==> src/rtl/fmpadding_cfg_axil_master.sv <==
// AXI-Lite initiator that programs the feature-map padding register slave.
// Takes one register read/write command at a time, runs it as a single
// AXI-Lite transaction and hands back the read data and response code.
module fmpadding_cfg_axil_master #(
  parameter int ADDR_BITS = 5,
  parameter int DATA_BITS = 32
) (
  input  logic                   ap_clk,
  input  logic                   ap_rst_n,

  input  logic                   cmd_valid,
  output logic                   cmd_ready,
  input  logic                   cmd_wr,
  input  logic [ADDR_BITS-1:0]   cmd_addr,
  input  logic [DATA_BITS-1:0]   cmd_wdata,

  output logic                   rsp_valid,
  input  logic                   rsp_ready,
  output logic [DATA_BITS-1:0]   rsp_rdata,
  output logic [1:0]             rsp_resp,
  output logic                   err,

  output logic                   m_axilite_AWVALID,
  input  logic                   m_axilite_AWREADY,
  output logic [ADDR_BITS-1:0]   m_axilite_AWADDR,

  output logic                   m_axilite_WVALID,
  input  logic                   m_axilite_WREADY,
  output logic [DATA_BITS-1:0]   m_axilite_WDATA,
  output logic [DATA_BITS/8-1:0] m_axilite_WSTRB,

  input  logic                   m_axilite_BVALID,
  output logic                   m_axilite_BREADY,
  input  logic [1:0]             m_axilite_BRESP,

  output logic                   m_axilite_ARVALID,
  input  logic                   m_axilite_ARREADY,
  output logic [ADDR_BITS-1:0]   m_axilite_ARADDR,

  input  logic                   m_axilite_RVALID,
  output logic                   m_axilite_RREADY,
  input  logic [DATA_BITS-1:0]   m_axilite_RDATA,
  input  logic [1:0]             m_axilite_RRESP
);

  localparam logic [2:0] IDLE  = 3'd0;
  localparam logic [2:0] WRITE = 3'd1;
  localparam logic [2:0] WRESP = 3'd2;
  localparam logic [2:0] READ  = 3'd3;
  localparam logic [2:0] RDATA = 3'd4;
  localparam logic [2:0] RESP  = 3'd5;

  logic [2:0]           state_q,     state_d;
  logic                 cmd_ready_q, cmd_ready_d;
  logic                 awvalid_q,   awvalid_d;
  logic                 wvalid_q,    wvalid_d;
  logic                 bready_q,    bready_d;
  logic                 arvalid_q,   arvalid_d;
  logic                 rready_q,    rready_d;
  logic                 rsp_valid_q, rsp_valid_d;
  logic [DATA_BITS-1:0] rsp_rdata_q, rsp_rdata_d;
  logic [1:0]           rsp_resp_q,  rsp_resp_d;
  logic                 err_q,       err_d;
  logic [ADDR_BITS-1:0] awaddr_q,    awaddr_d;
  logic [ADDR_BITS-1:0] araddr_q,    araddr_d;
  logic [DATA_BITS-1:0] wdata_q,     wdata_d;

  // Next-state logic: walks one command through its AXI-Lite channels and parks the result until consumed.
  always_comb begin
    state_d     = state_q;
    awvalid_d   = awvalid_q;
    wvalid_d    = wvalid_q;
    bready_d    = bready_q;
    arvalid_d   = arvalid_q;
    rready_d    = rready_q;
    rsp_valid_d = rsp_valid_q;
    rsp_rdata_d = rsp_rdata_q;
    rsp_resp_d  = rsp_resp_q;
    err_d       = err_q;
    awaddr_d    = awaddr_q;
    araddr_d    = araddr_q;
    wdata_d     = wdata_q;

    case (state_q)
      IDLE: begin
        if (cmd_valid && cmd_ready_q) begin
          if (cmd_wr) begin
            state_d   = WRITE;
            awvalid_d = 1'b1;
            wvalid_d  = 1'b1;
            awaddr_d  = cmd_addr;
            wdata_d   = cmd_wdata;
          end else begin
            state_d   = READ;
            arvalid_d = 1'b1;
            araddr_d  = cmd_addr;
          end
        end
      end

      WRITE: begin
        if (awvalid_q && m_axilite_AWREADY) begin
          awvalid_d = 1'b0;
        end
        if (wvalid_q && m_axilite_WREADY) begin
          wvalid_d = 1'b0;
        end
        if (!awvalid_d && !wvalid_d) begin
          state_d  = WRESP;
          bready_d = 1'b1;
        end
      end

      WRESP: begin
        if (m_axilite_BVALID && bready_q) begin
          bready_d    = 1'b0;
          rsp_resp_d  = m_axilite_BRESP;
          rsp_rdata_d = '0;
          rsp_valid_d = 1'b1;
          err_d       = err_q | (m_axilite_BRESP != 2'b00);
          state_d     = RESP;
        end
      end

      READ: begin
        if (arvalid_q && m_axilite_ARREADY) begin
          arvalid_d = 1'b0;
          rready_d  = 1'b1;
          state_d   = RDATA;
        end
      end

      RDATA: begin
        if (m_axilite_RVALID && rready_q) begin
          rready_d    = 1'b0;
          rsp_resp_d  = m_axilite_RRESP;
          rsp_rdata_d = m_axilite_RDATA;
          rsp_valid_d = 1'b1;
          err_d       = err_q | (m_axilite_RRESP != 2'b00);
          state_d     = RESP;
        end
      end

      RESP: begin
        if (rsp_ready) begin
          rsp_valid_d = 1'b0;
          state_d     = IDLE;
        end
      end

      default: begin
        state_d     = IDLE;
        awvalid_d   = 1'b0;
        wvalid_d    = 1'b0;
        bready_d    = 1'b0;
        arvalid_d   = 1'b0;
        rready_d    = 1'b0;
        rsp_valid_d = 1'b0;
      end
    endcase

    // Registered so it only rises once the FSM is back in IDLE.
    cmd_ready_d = (state_d == IDLE);
  end

  // State registers; reset abandons any transaction in flight without a response.
  always_ff @(posedge ap_clk or negedge ap_rst_n) begin
    if (!ap_rst_n) begin
      state_q     <= IDLE;
      cmd_ready_q <= 1'b0;
      awvalid_q   <= 1'b0;
      wvalid_q    <= 1'b0;
      bready_q    <= 1'b0;
      arvalid_q   <= 1'b0;
      rready_q    <= 1'b0;
      rsp_valid_q <= 1'b0;
      rsp_rdata_q <= '0;
      rsp_resp_q  <= 2'b00;
      err_q       <= 1'b0;
      awaddr_q    <= '0;
      araddr_q    <= '0;
      wdata_q     <= '0;
    end else begin
      state_q     <= state_d;
      cmd_ready_q <= cmd_ready_d;
      awvalid_q   <= awvalid_d;
      wvalid_q    <= wvalid_d;
      bready_q    <= bready_d;
      arvalid_q   <= arvalid_d;
      rready_q    <= rready_d;
      rsp_valid_q <= rsp_valid_d;
      rsp_rdata_q <= rsp_rdata_d;
      rsp_resp_q  <= rsp_resp_d;
      err_q       <= err_d;
      awaddr_q    <= awaddr_d;
      araddr_q    <= araddr_d;
      wdata_q     <= wdata_d;
    end
  end

  assign cmd_ready         = cmd_ready_q;
  assign rsp_valid         = rsp_valid_q;
  assign rsp_rdata         = rsp_rdata_q;
  assign rsp_resp          = rsp_resp_q;
  assign err               = err_q;
  assign m_axilite_AWVALID = awvalid_q;
  assign m_axilite_AWADDR  = awaddr_q;
  assign m_axilite_WVALID  = wvalid_q;
  assign m_axilite_WDATA   = wdata_q;
  assign m_axilite_WSTRB   = '1;
  assign m_axilite_BREADY  = bready_q;
  assign m_axilite_ARVALID = arvalid_q;
  assign m_axilite_ARADDR  = araddr_q;
  assign m_axilite_RREADY  = rready_q;

endmodule

==> config.mk <==
export PLATFORM = ihp-sg13g2
export DESIGN_NAME = fmpadding_cfg_axil_master
export DESIGN_NICKNAME = d
export VERILOG_FILES = /design/src/rtl/fmpadding_cfg_axil_master.sv
export SDC_FILE = /design/constraint.sdc
export NUM_CORES = 1
export LEC_CHECK = 0
export BUFFER_PORTS_ARGS = -buffer_cell sg13g2_buf_4
export CAP_MARGIN = 15
export CORE_UTILIZATION = 53
export CTS_CLUSTER_SIZE = 7
export DETAILED_ROUTE_END_ITERATION = 6
export PLACE_DENSITY_LB_ADDON = 0.12
export SYNTH_ARGS = -nofsm -noshare
export SYNTH_HDL_FRONTEND = slang
export SYNTH_SLANG_ARGS = --single-unit
==> constraint.sdc <==
create_clock -name ap_clk -period 3.45 [get_ports ap_clk]
set_clock_uncertainty 0.2 [all_clocks]
set_input_delay 0.345 -clock ap_clk [delete_from_list [all_inputs] [get_ports ap_clk]]
set_output_delay 0.345 -clock ap_clk [all_outputs]
set_load 0.02 [all_outputs]
==> results.cfg, run 1 <==
[run_status]
status = finished, violations left
failed_checks = max-fanout violations

[grt]
grtUsageTotal_pct = 9.73
grt-ovfl-total = 0
grt_max_degree = 17
grt_pass1_vias = 3256
antenna_found_initial = 0
grt_pass1_wl_mm = 23.6

[worst_hold_path]
min_to = m_axilite_WDATA[10]$_DFFE_PN0P_
min_path_cells = 2
holdCritStartpoint = cmd_wdata[10]
hp-class = in -> reg

[yosys]
yosys.area.top_type = dfrbpq_1
ys_ff_latch = 87
syn_area_per_cell_um2 = 24.2
synth_area_mm2 = 0.00695
synth.area.top_cells = dfrbpq_1 61%, mux2_1 20%, and2_1 4.8%, buf_16 2.0%, buf_8 1.4%
synth.top_cell.area_share_pct = 61.3
ys_seq_area_share_pct = 61.3
ys_warn_count = 1
synth_cell_types = 26
synthCells = 287

[worst_setup_path]
reg2reg_from = cmd_ready$_DFF_PN0_
crit_path_end_kind = flip-flop
slowest_delay_ps = 270
cpMostUsedCell = buf_1
worstRegToRegCells = 7
rrSetupSlack_ps = 1510
required_ps = 3460
slowest_stage = buf_1
critPathKind = reg -> reg
crit_fanout = 8
critical_path_arrival_ps = 1940
crit_chain = nand3b_1, nor2_2, and2_1, buf_1, buf_1, buf_1, mux2_1
crit-reg2reg-capture = m_axilite_WDATA[11]$_DFFE_PN0P_
start_kind = flip-flop

[timing]
finalCritPeriodShare_pct = 56.1
fanout_violations = 1
setup_viol = 0
min_period_ps = 1940
drv_slew = 0
slew_headroom_pct = 82.4
max_freq_ghz = 0.517
rsz0062_at_grt = no
tightest_slew_ps = 440
hold_violations = 0
setup_tns_ps = 0

[power_and_ir_drop]
netSwitchingFraction_pct = 14.2
pwr_density_cell_mw_per_mm2 = 203
intPower_mw = 1.78
power_frac_seq_pct = 65.3
combPwrFrac_pct = 4.7
p_switching_mw = 0.295
power.leakage_nw = 254
p_clk_share_pct = 29.9
ir_worst_vdd_v = 0.00335

[place]
routabilityCongestion = 0.548
placed_cells = 470
numPortBuffers = 166
dp_hpwl_mm = 12.1

[final_layout]
stdcell_count = 527
area_growth_pct = 47.3
nNetsFinal = 603
mostFrequentLayoutCells = 167 x buf_4, 87 x dfrbpq_1, 78 x mux2_1
diodes = 0
layout_commonest_cell = buf_4
drive_above_1_share_pct = 35.1

[clocking]
cts_root_buf = buf_4
clock_path_buffers = 2
cts_tree = done
htreeDepth = 4
worstSkewPairLatency_ps = 330
post-cts-setup-buffers = 0
clk_pin_slew_worst_paths_ps = 40
post_cts_resized = 0
cts_sinks = 87
cts_buffers = 17
postCtsHoldBufs = 18

[floorplanning]
tap_cells = 0
dieArea_mm2 = 0.0224
design.portCount = 171
dieHeight_um = 150
start_util_pct = 55.5
die_x_um = 150
fp-row-count = 29
core_mm2 = 0.0125

[detailed_routing]
wl_mm = 16.9
wl_metal4_um = 359
wl_per_cell_um = 32.2
viasPerCell = 5.62
dr_total_vias = 2960
ant_nets = 0
drc = 0
metal2_length_mm = 9.07
dr_wl_metal3_mm = 7.52
dr.first_iter.drc_count = 193
drt_pre_antenna_iters = 4

[run]
drv_cap = 0
## Yosys cell counts, drive strengths merged
| master | count |
|---|---|
| and3 | 1 |
| nand3 | 2 |
| nor2 | 9 |
| and2 | 37 |
| or2 | 2 |
| a221oi | 3 |
| dfrbpq | 87 |
| inv | 4 |
| nor2b | 5 |
| nor3 | 2 |
| buf | 20 |
| a21oi | 7 |
| nand2 | 6 |
| nor4 | 2 |
| nand3b | 3 |
| nand2b | 7 |
| mux2 | 78 |
| o21ai | 6 |
| a22oi | 2 |
| a21o | 3 |
| tiehi | 1 |
## final cells by class
type / count / area (um2)
Inverter: 4 / 21.8
Timing Repair Buffer: 231 / 3160
Clock inverter: 9 / 49.0
Tie cell: 4 / 29.0
Sequential cell: 87 / 4260
Multi-Input combinational cell: 175 / 2320
Fill cell: 422 / 2280
Clock buffer: 17 / 392
## registers in the layout, summed over array words and instances (netlist names)
name,cells
m_axilite_ARVALID,1
rsp_valid,1
rsp_rdata,32
rsp_resp,2
m_axilite_RREADY,1
err,1
state_q,3
cmd_ready,1
m_axilite_ARADDR,5
m_axilite_BREADY,1
m_axilite_AWADDR,5
m_axilite_AWVALID,1
m_axilite_WDATA,32
m_axilite_WVALID,1
## layer usage
layer   vias up  share of wire, %  global-route usage, %
Metal2     1384                54                   24.4
Metal3       50                44                   15.4
Metal4        0               2.1                  0.103
Metal5        -                 0                      0
Metal1     1526                 -                      -
## power groups by stage
| stage | registers, mW | logic, mW | clock network (mW) |
|---|---|---|---|
| 2_1_floorplan | 1.37 | 0.00535 | 0 |
| 3_3_place_gp | 1.37 | 0.0717 | 0 |
| 3_5_place_dp | 1.37 | 0.0728 | 0 |
| 4_1_cts | 1.36 | 0.0867 | 0.616 |
| 5_1_grt | 1.35 | 0.104 | 0.668 |
| 6_report | 1.36 | 0.0979 | 0.621 |
## cell families after synthesis
family | count (synthesis) | synth area share, %
DFF | 87 | 61.3
and+or+nand+nor | 76 | 9.89
muxes | 78 | 20.4
other | 1 | 0.104
buffers and inverters | 24 | 5.17
AOI/OAI and AO/OA | 21 | 3.18
## critical path: cells and delay by family, from the launching register on
| family | cells | cell delay, ps |
|---|---|---|
| buf+inv | 3 | 710 |
| simple gates | 3 | 470 |
| mux | 1 | 240 |
| flops | 1 | 190 |
## worst max-delay path by stage
stage	start	to	depth (start not counted)
after floorplan	cmd_valid	m_axilite_AWADDR[0]$_DFFE_PN0P_	6
after global placement	cmd_valid	m_axilite_WDATA[12]$_DFFE_PN0P_	8
after CTS	cmd_ready$_DFF_PN0_	m_axilite_WDATA[15]$_DFFE_PN0P_	7
after detailed placement	cmd_valid	m_axilite_WDATA[15]$_DFFE_PN0P_	8
after global routing	state_q[2]$_DFF_PN0_	m_axilite_WDATA[11]$_DFFE_PN0P_	7
final	cmd_ready$_DFF_PN0_	m_axilite_WDATA[11]$_DFFE_PN0P_	7
## per-stage QoR
stage | setup WS [ps] | area, um2 | power [mW] | utilization (%) | hold slack [ps]
after floorplan | 2130 | 6970 | 1.38 | - | 128
after global placement | 1460 | 9290 | 1.44 | 74.2 | 77.6
after detailed placement | 1380 | 9290 | 1.44 | 74.2 | 82.2
final | 1510 | 10200 | 2.07 | 81.8 | 20.8
after global routing | 1370 | 10200 | 2.13 | 81.8 | -7.77
after CTS | 1590 | 10000 | 2.06 | 80.1 | 0.192
(Power assumes the default switching activity.)
==> run 2, diff against run 1 <==
- ABC_AREA: not set -> 1
- CORE_UTILIZATION: 53 -> 49
- clock period: 3.45 -> 1.9 ns (I/O delays scaled with it)
==> results.cfg, run 2 <==
[run_status]
status = finished, violations left
failed_checks = max-fanout violations

[worst_setup_path]
slowest_delay_ps = 390
crit_path_end_kind = flip-flop
slowest_stage = dlygate4sd3_1
cpMostUsedCell = buf_1
required_ps = 1900
critical_path_arrival_ps = 1750
crit_fanout = 7
start_kind = flip-flop
crit_chain = inv_4, nor3_2, buf_1, buf_1, o21ai_1, dlygate4sd3_1, nand2_1, nand3b_1
critPathKind = reg -> reg

[yosys]
synth-xor-area-share_pct = 0
synth-main-ff-cell = dfrbpq_1
yosysMostFrequentCell = dfrbpq_1
ys_top_cells_by_count = 87 x dfrbpq_1, 54 x inv_1, 49 x o21ai_1, 37 x nand3_1
ys_seq_area_share_pct = 61.6
synthCells = 360
ys_warn_count = 1
synth.top_cell.area_share_pct = 61.6
muxShareOfSynthArea_pct = 8.39
synthSimpleGateAreaFrac_pct = 13.4
syn_area_per_cell_um2 = 19.2
synth_comb_area_leader = simple AND/OR/NAND/NOR gates
synth_area_mm2 = 0.00692
synth_cell_types = 22
yosys.area.top_type = dfrbpq_1
synth.area.top_cells = dfrbpq_1 62%, mux2_1 8.4%, o21ai_1 6.4%, nand3_1 4.8%, inv_1 4.2%
synth_compound_area_share_pct = 7.34
ys_ff_latch = 87

[detailed_routing]
wl_per_cell_um = 26.2
wl_mm = 17.1
dr_total_vias = 3419
drc = 0
ant_nets = 0
drt_pre_antenna_iters = 4
metal2_length_mm = 9.77
dr.first_iter.drc_count = 183
viasPerCell = 5.23
highest_layer = Metal4
wl_metal4_um = 229
dr_wl_metal3_mm = 7.13

[grt]
grt-ovfl-total = 0
grt_pass1_vias = 3656
grt_pass1_wl_mm = 26.1
grtUsageTotal_pct = 9.87
antenna_found_initial = 0
grt_max_degree = 17

[final_layout]
layout_commonest_cell = buf_4
nNetsFinal = 730
drive_above_1_share_pct = 30.0
area_growth_pct = 60.3
design_area_mm2 = 0.0111
diodes = 0
mostFrequentLayoutCells = 167 x buf_4, 87 x dfrbpq_1, 79 x dlygate4sd3_1

[worst_hold_path]
hp-class = in -> reg

[timing]
min_period_ps = 1750
setup_ws_ps = 154
slew_headroom_pct = 86.0
tightest_slew_ps = 351
setup_viol = 0
max_freq_ghz = 0.573
rsz0062_at_grt = no
finalCritPeriodShare_pct = 91.9
hold_violations = 0
hold_slack_ps = 15.3
fanout_violations = 1
drv_slew = 0
setup_tns_ps = 0

[place]
place_area_mm2 = 0.00937
routabilityCongestion = 0.560
dp_hpwl_mm = 12.4
numPortBuffers = 166
pre_cts_ws_ps = 429

[floorplanning]
core_mm2 = 0.0139
dieArea_mm2 = 0.0237
design.portCount = 171
fp-row-count = 31
die_x_um = 154
dieHeight_um = 154
start_util_pct = 49.8
tap_cells = 0

[power_and_ir_drop]
power.leakage_nw = 299
ir_worst_vdd_v = 0.0114
p_total_mw = 7.48
pwr_density_cell_mw_per_mm2 = 674

[clocking]
cts_buffers = 17
clock_path_buffers = 2
post-cts-setup-buffers = 0
worstSkewPairLatency_ps = 330
cts_root_buf = buf_4
cts_sinks = 87
post_cts_resized = 0
htreeDepth = 4
clk_pin_slew_worst_paths_ps = 40
cts_tree = done

[run]
drv_cap = 0
==> run 2: area by class of cell <==
type | count | area, um2
Multi-Input combinational cell | 195 | 2020
Clock buffer | 17 | 392
Tie cell | 4 | 29.0
Timing Repair Buffer | 287 | 4040
Inverter | 55 | 305
Fill cell | 496 | 2800
Clock inverter | 9 | 49.0
Sequential cell | 87 | 4260
==> run 2: through the flow <==
stage,utilization (%),instances
6_report,79.9,654
3_3_place_gp,67.4,549
5_1_grt,79.9,654
3_5_place_dp,67.4,549
4_1_cts,79.9,654
2_1_floorplan,-,363
==> run 2: kinds of logic after synthesis <==
group / after synthesis
simple gates: 107
compound gates: 56
flops: 87
other cells: 1
buf+inv: 77
mux: 32
==> run 2: repair_timing <==
action,4_1_cts,5_1_grt
hold buffers,79,0
hold endpoints to repair,82,0
endpoints found under the setup margin,0,0
==> run 2: report_power, final <==
group | switching [mW] | internal [mW] | total (mW)
clock network | 0.461 | 0.648 | 1.11
logic | 1.19 | 1.32 | 2.51
registers | 0.320 | 3.54 | 3.86
total | 1.98 | 5.50 | 7.48
==> run 2: path summary, 6_finish.rpt <==
| path | start | endpoint | slack [ps] | cells after the start |
|---|---|---|---|---|
| worst max-delay path | state_q[2]$_DFF_PN0_ | err$_DFFE_PN0P_ | 150 | 8 |
| min in group asynchronous | ap_rst_n | m_axilite_WDATA[27]$_DFFE_PN0P_ | 230 | 2 |
| worst min-delay path | m_axilite_WREADY | m_axilite_WVALID$_DFFE_PN0P_ | 20 | 6 |
| worst max register to register | state_q[2]$_DFF_PN0_ | err$_DFFE_PN0P_ | 150 | 8 |
| worst min register to register | m_axilite_AWADDR[2]$_DFFE_PN0P_ | m_axilite_AWADDR[2]$_DFFE_PN0P_ | 90 | 2 |
| max in group asynchronous | ap_rst_n | rsp_rdata[22]$_DFFE_PN0P_ | 740 | 4 |
==> run 2: metal layers <==
| layer | track usage [%] | up-vias |
|---|---|---|
| Metal5 | 0 | - |
| Metal4 | 0 | 0 |
| Metal3 | 14.3 | 56 |
| Metal2 | 26.7 | 1547 |
| Metal1 | - | 1816 |
==> run 2: worst max-delay path, delay by kind of cell (launching register included) <==
kind | cells | cell delay, ps
buffers and inverters | 4 | 800
and+or+nand+nor | 3 | 290
DFF | 1 | 250
AOI/OAI and AO/OA | 1 | 80
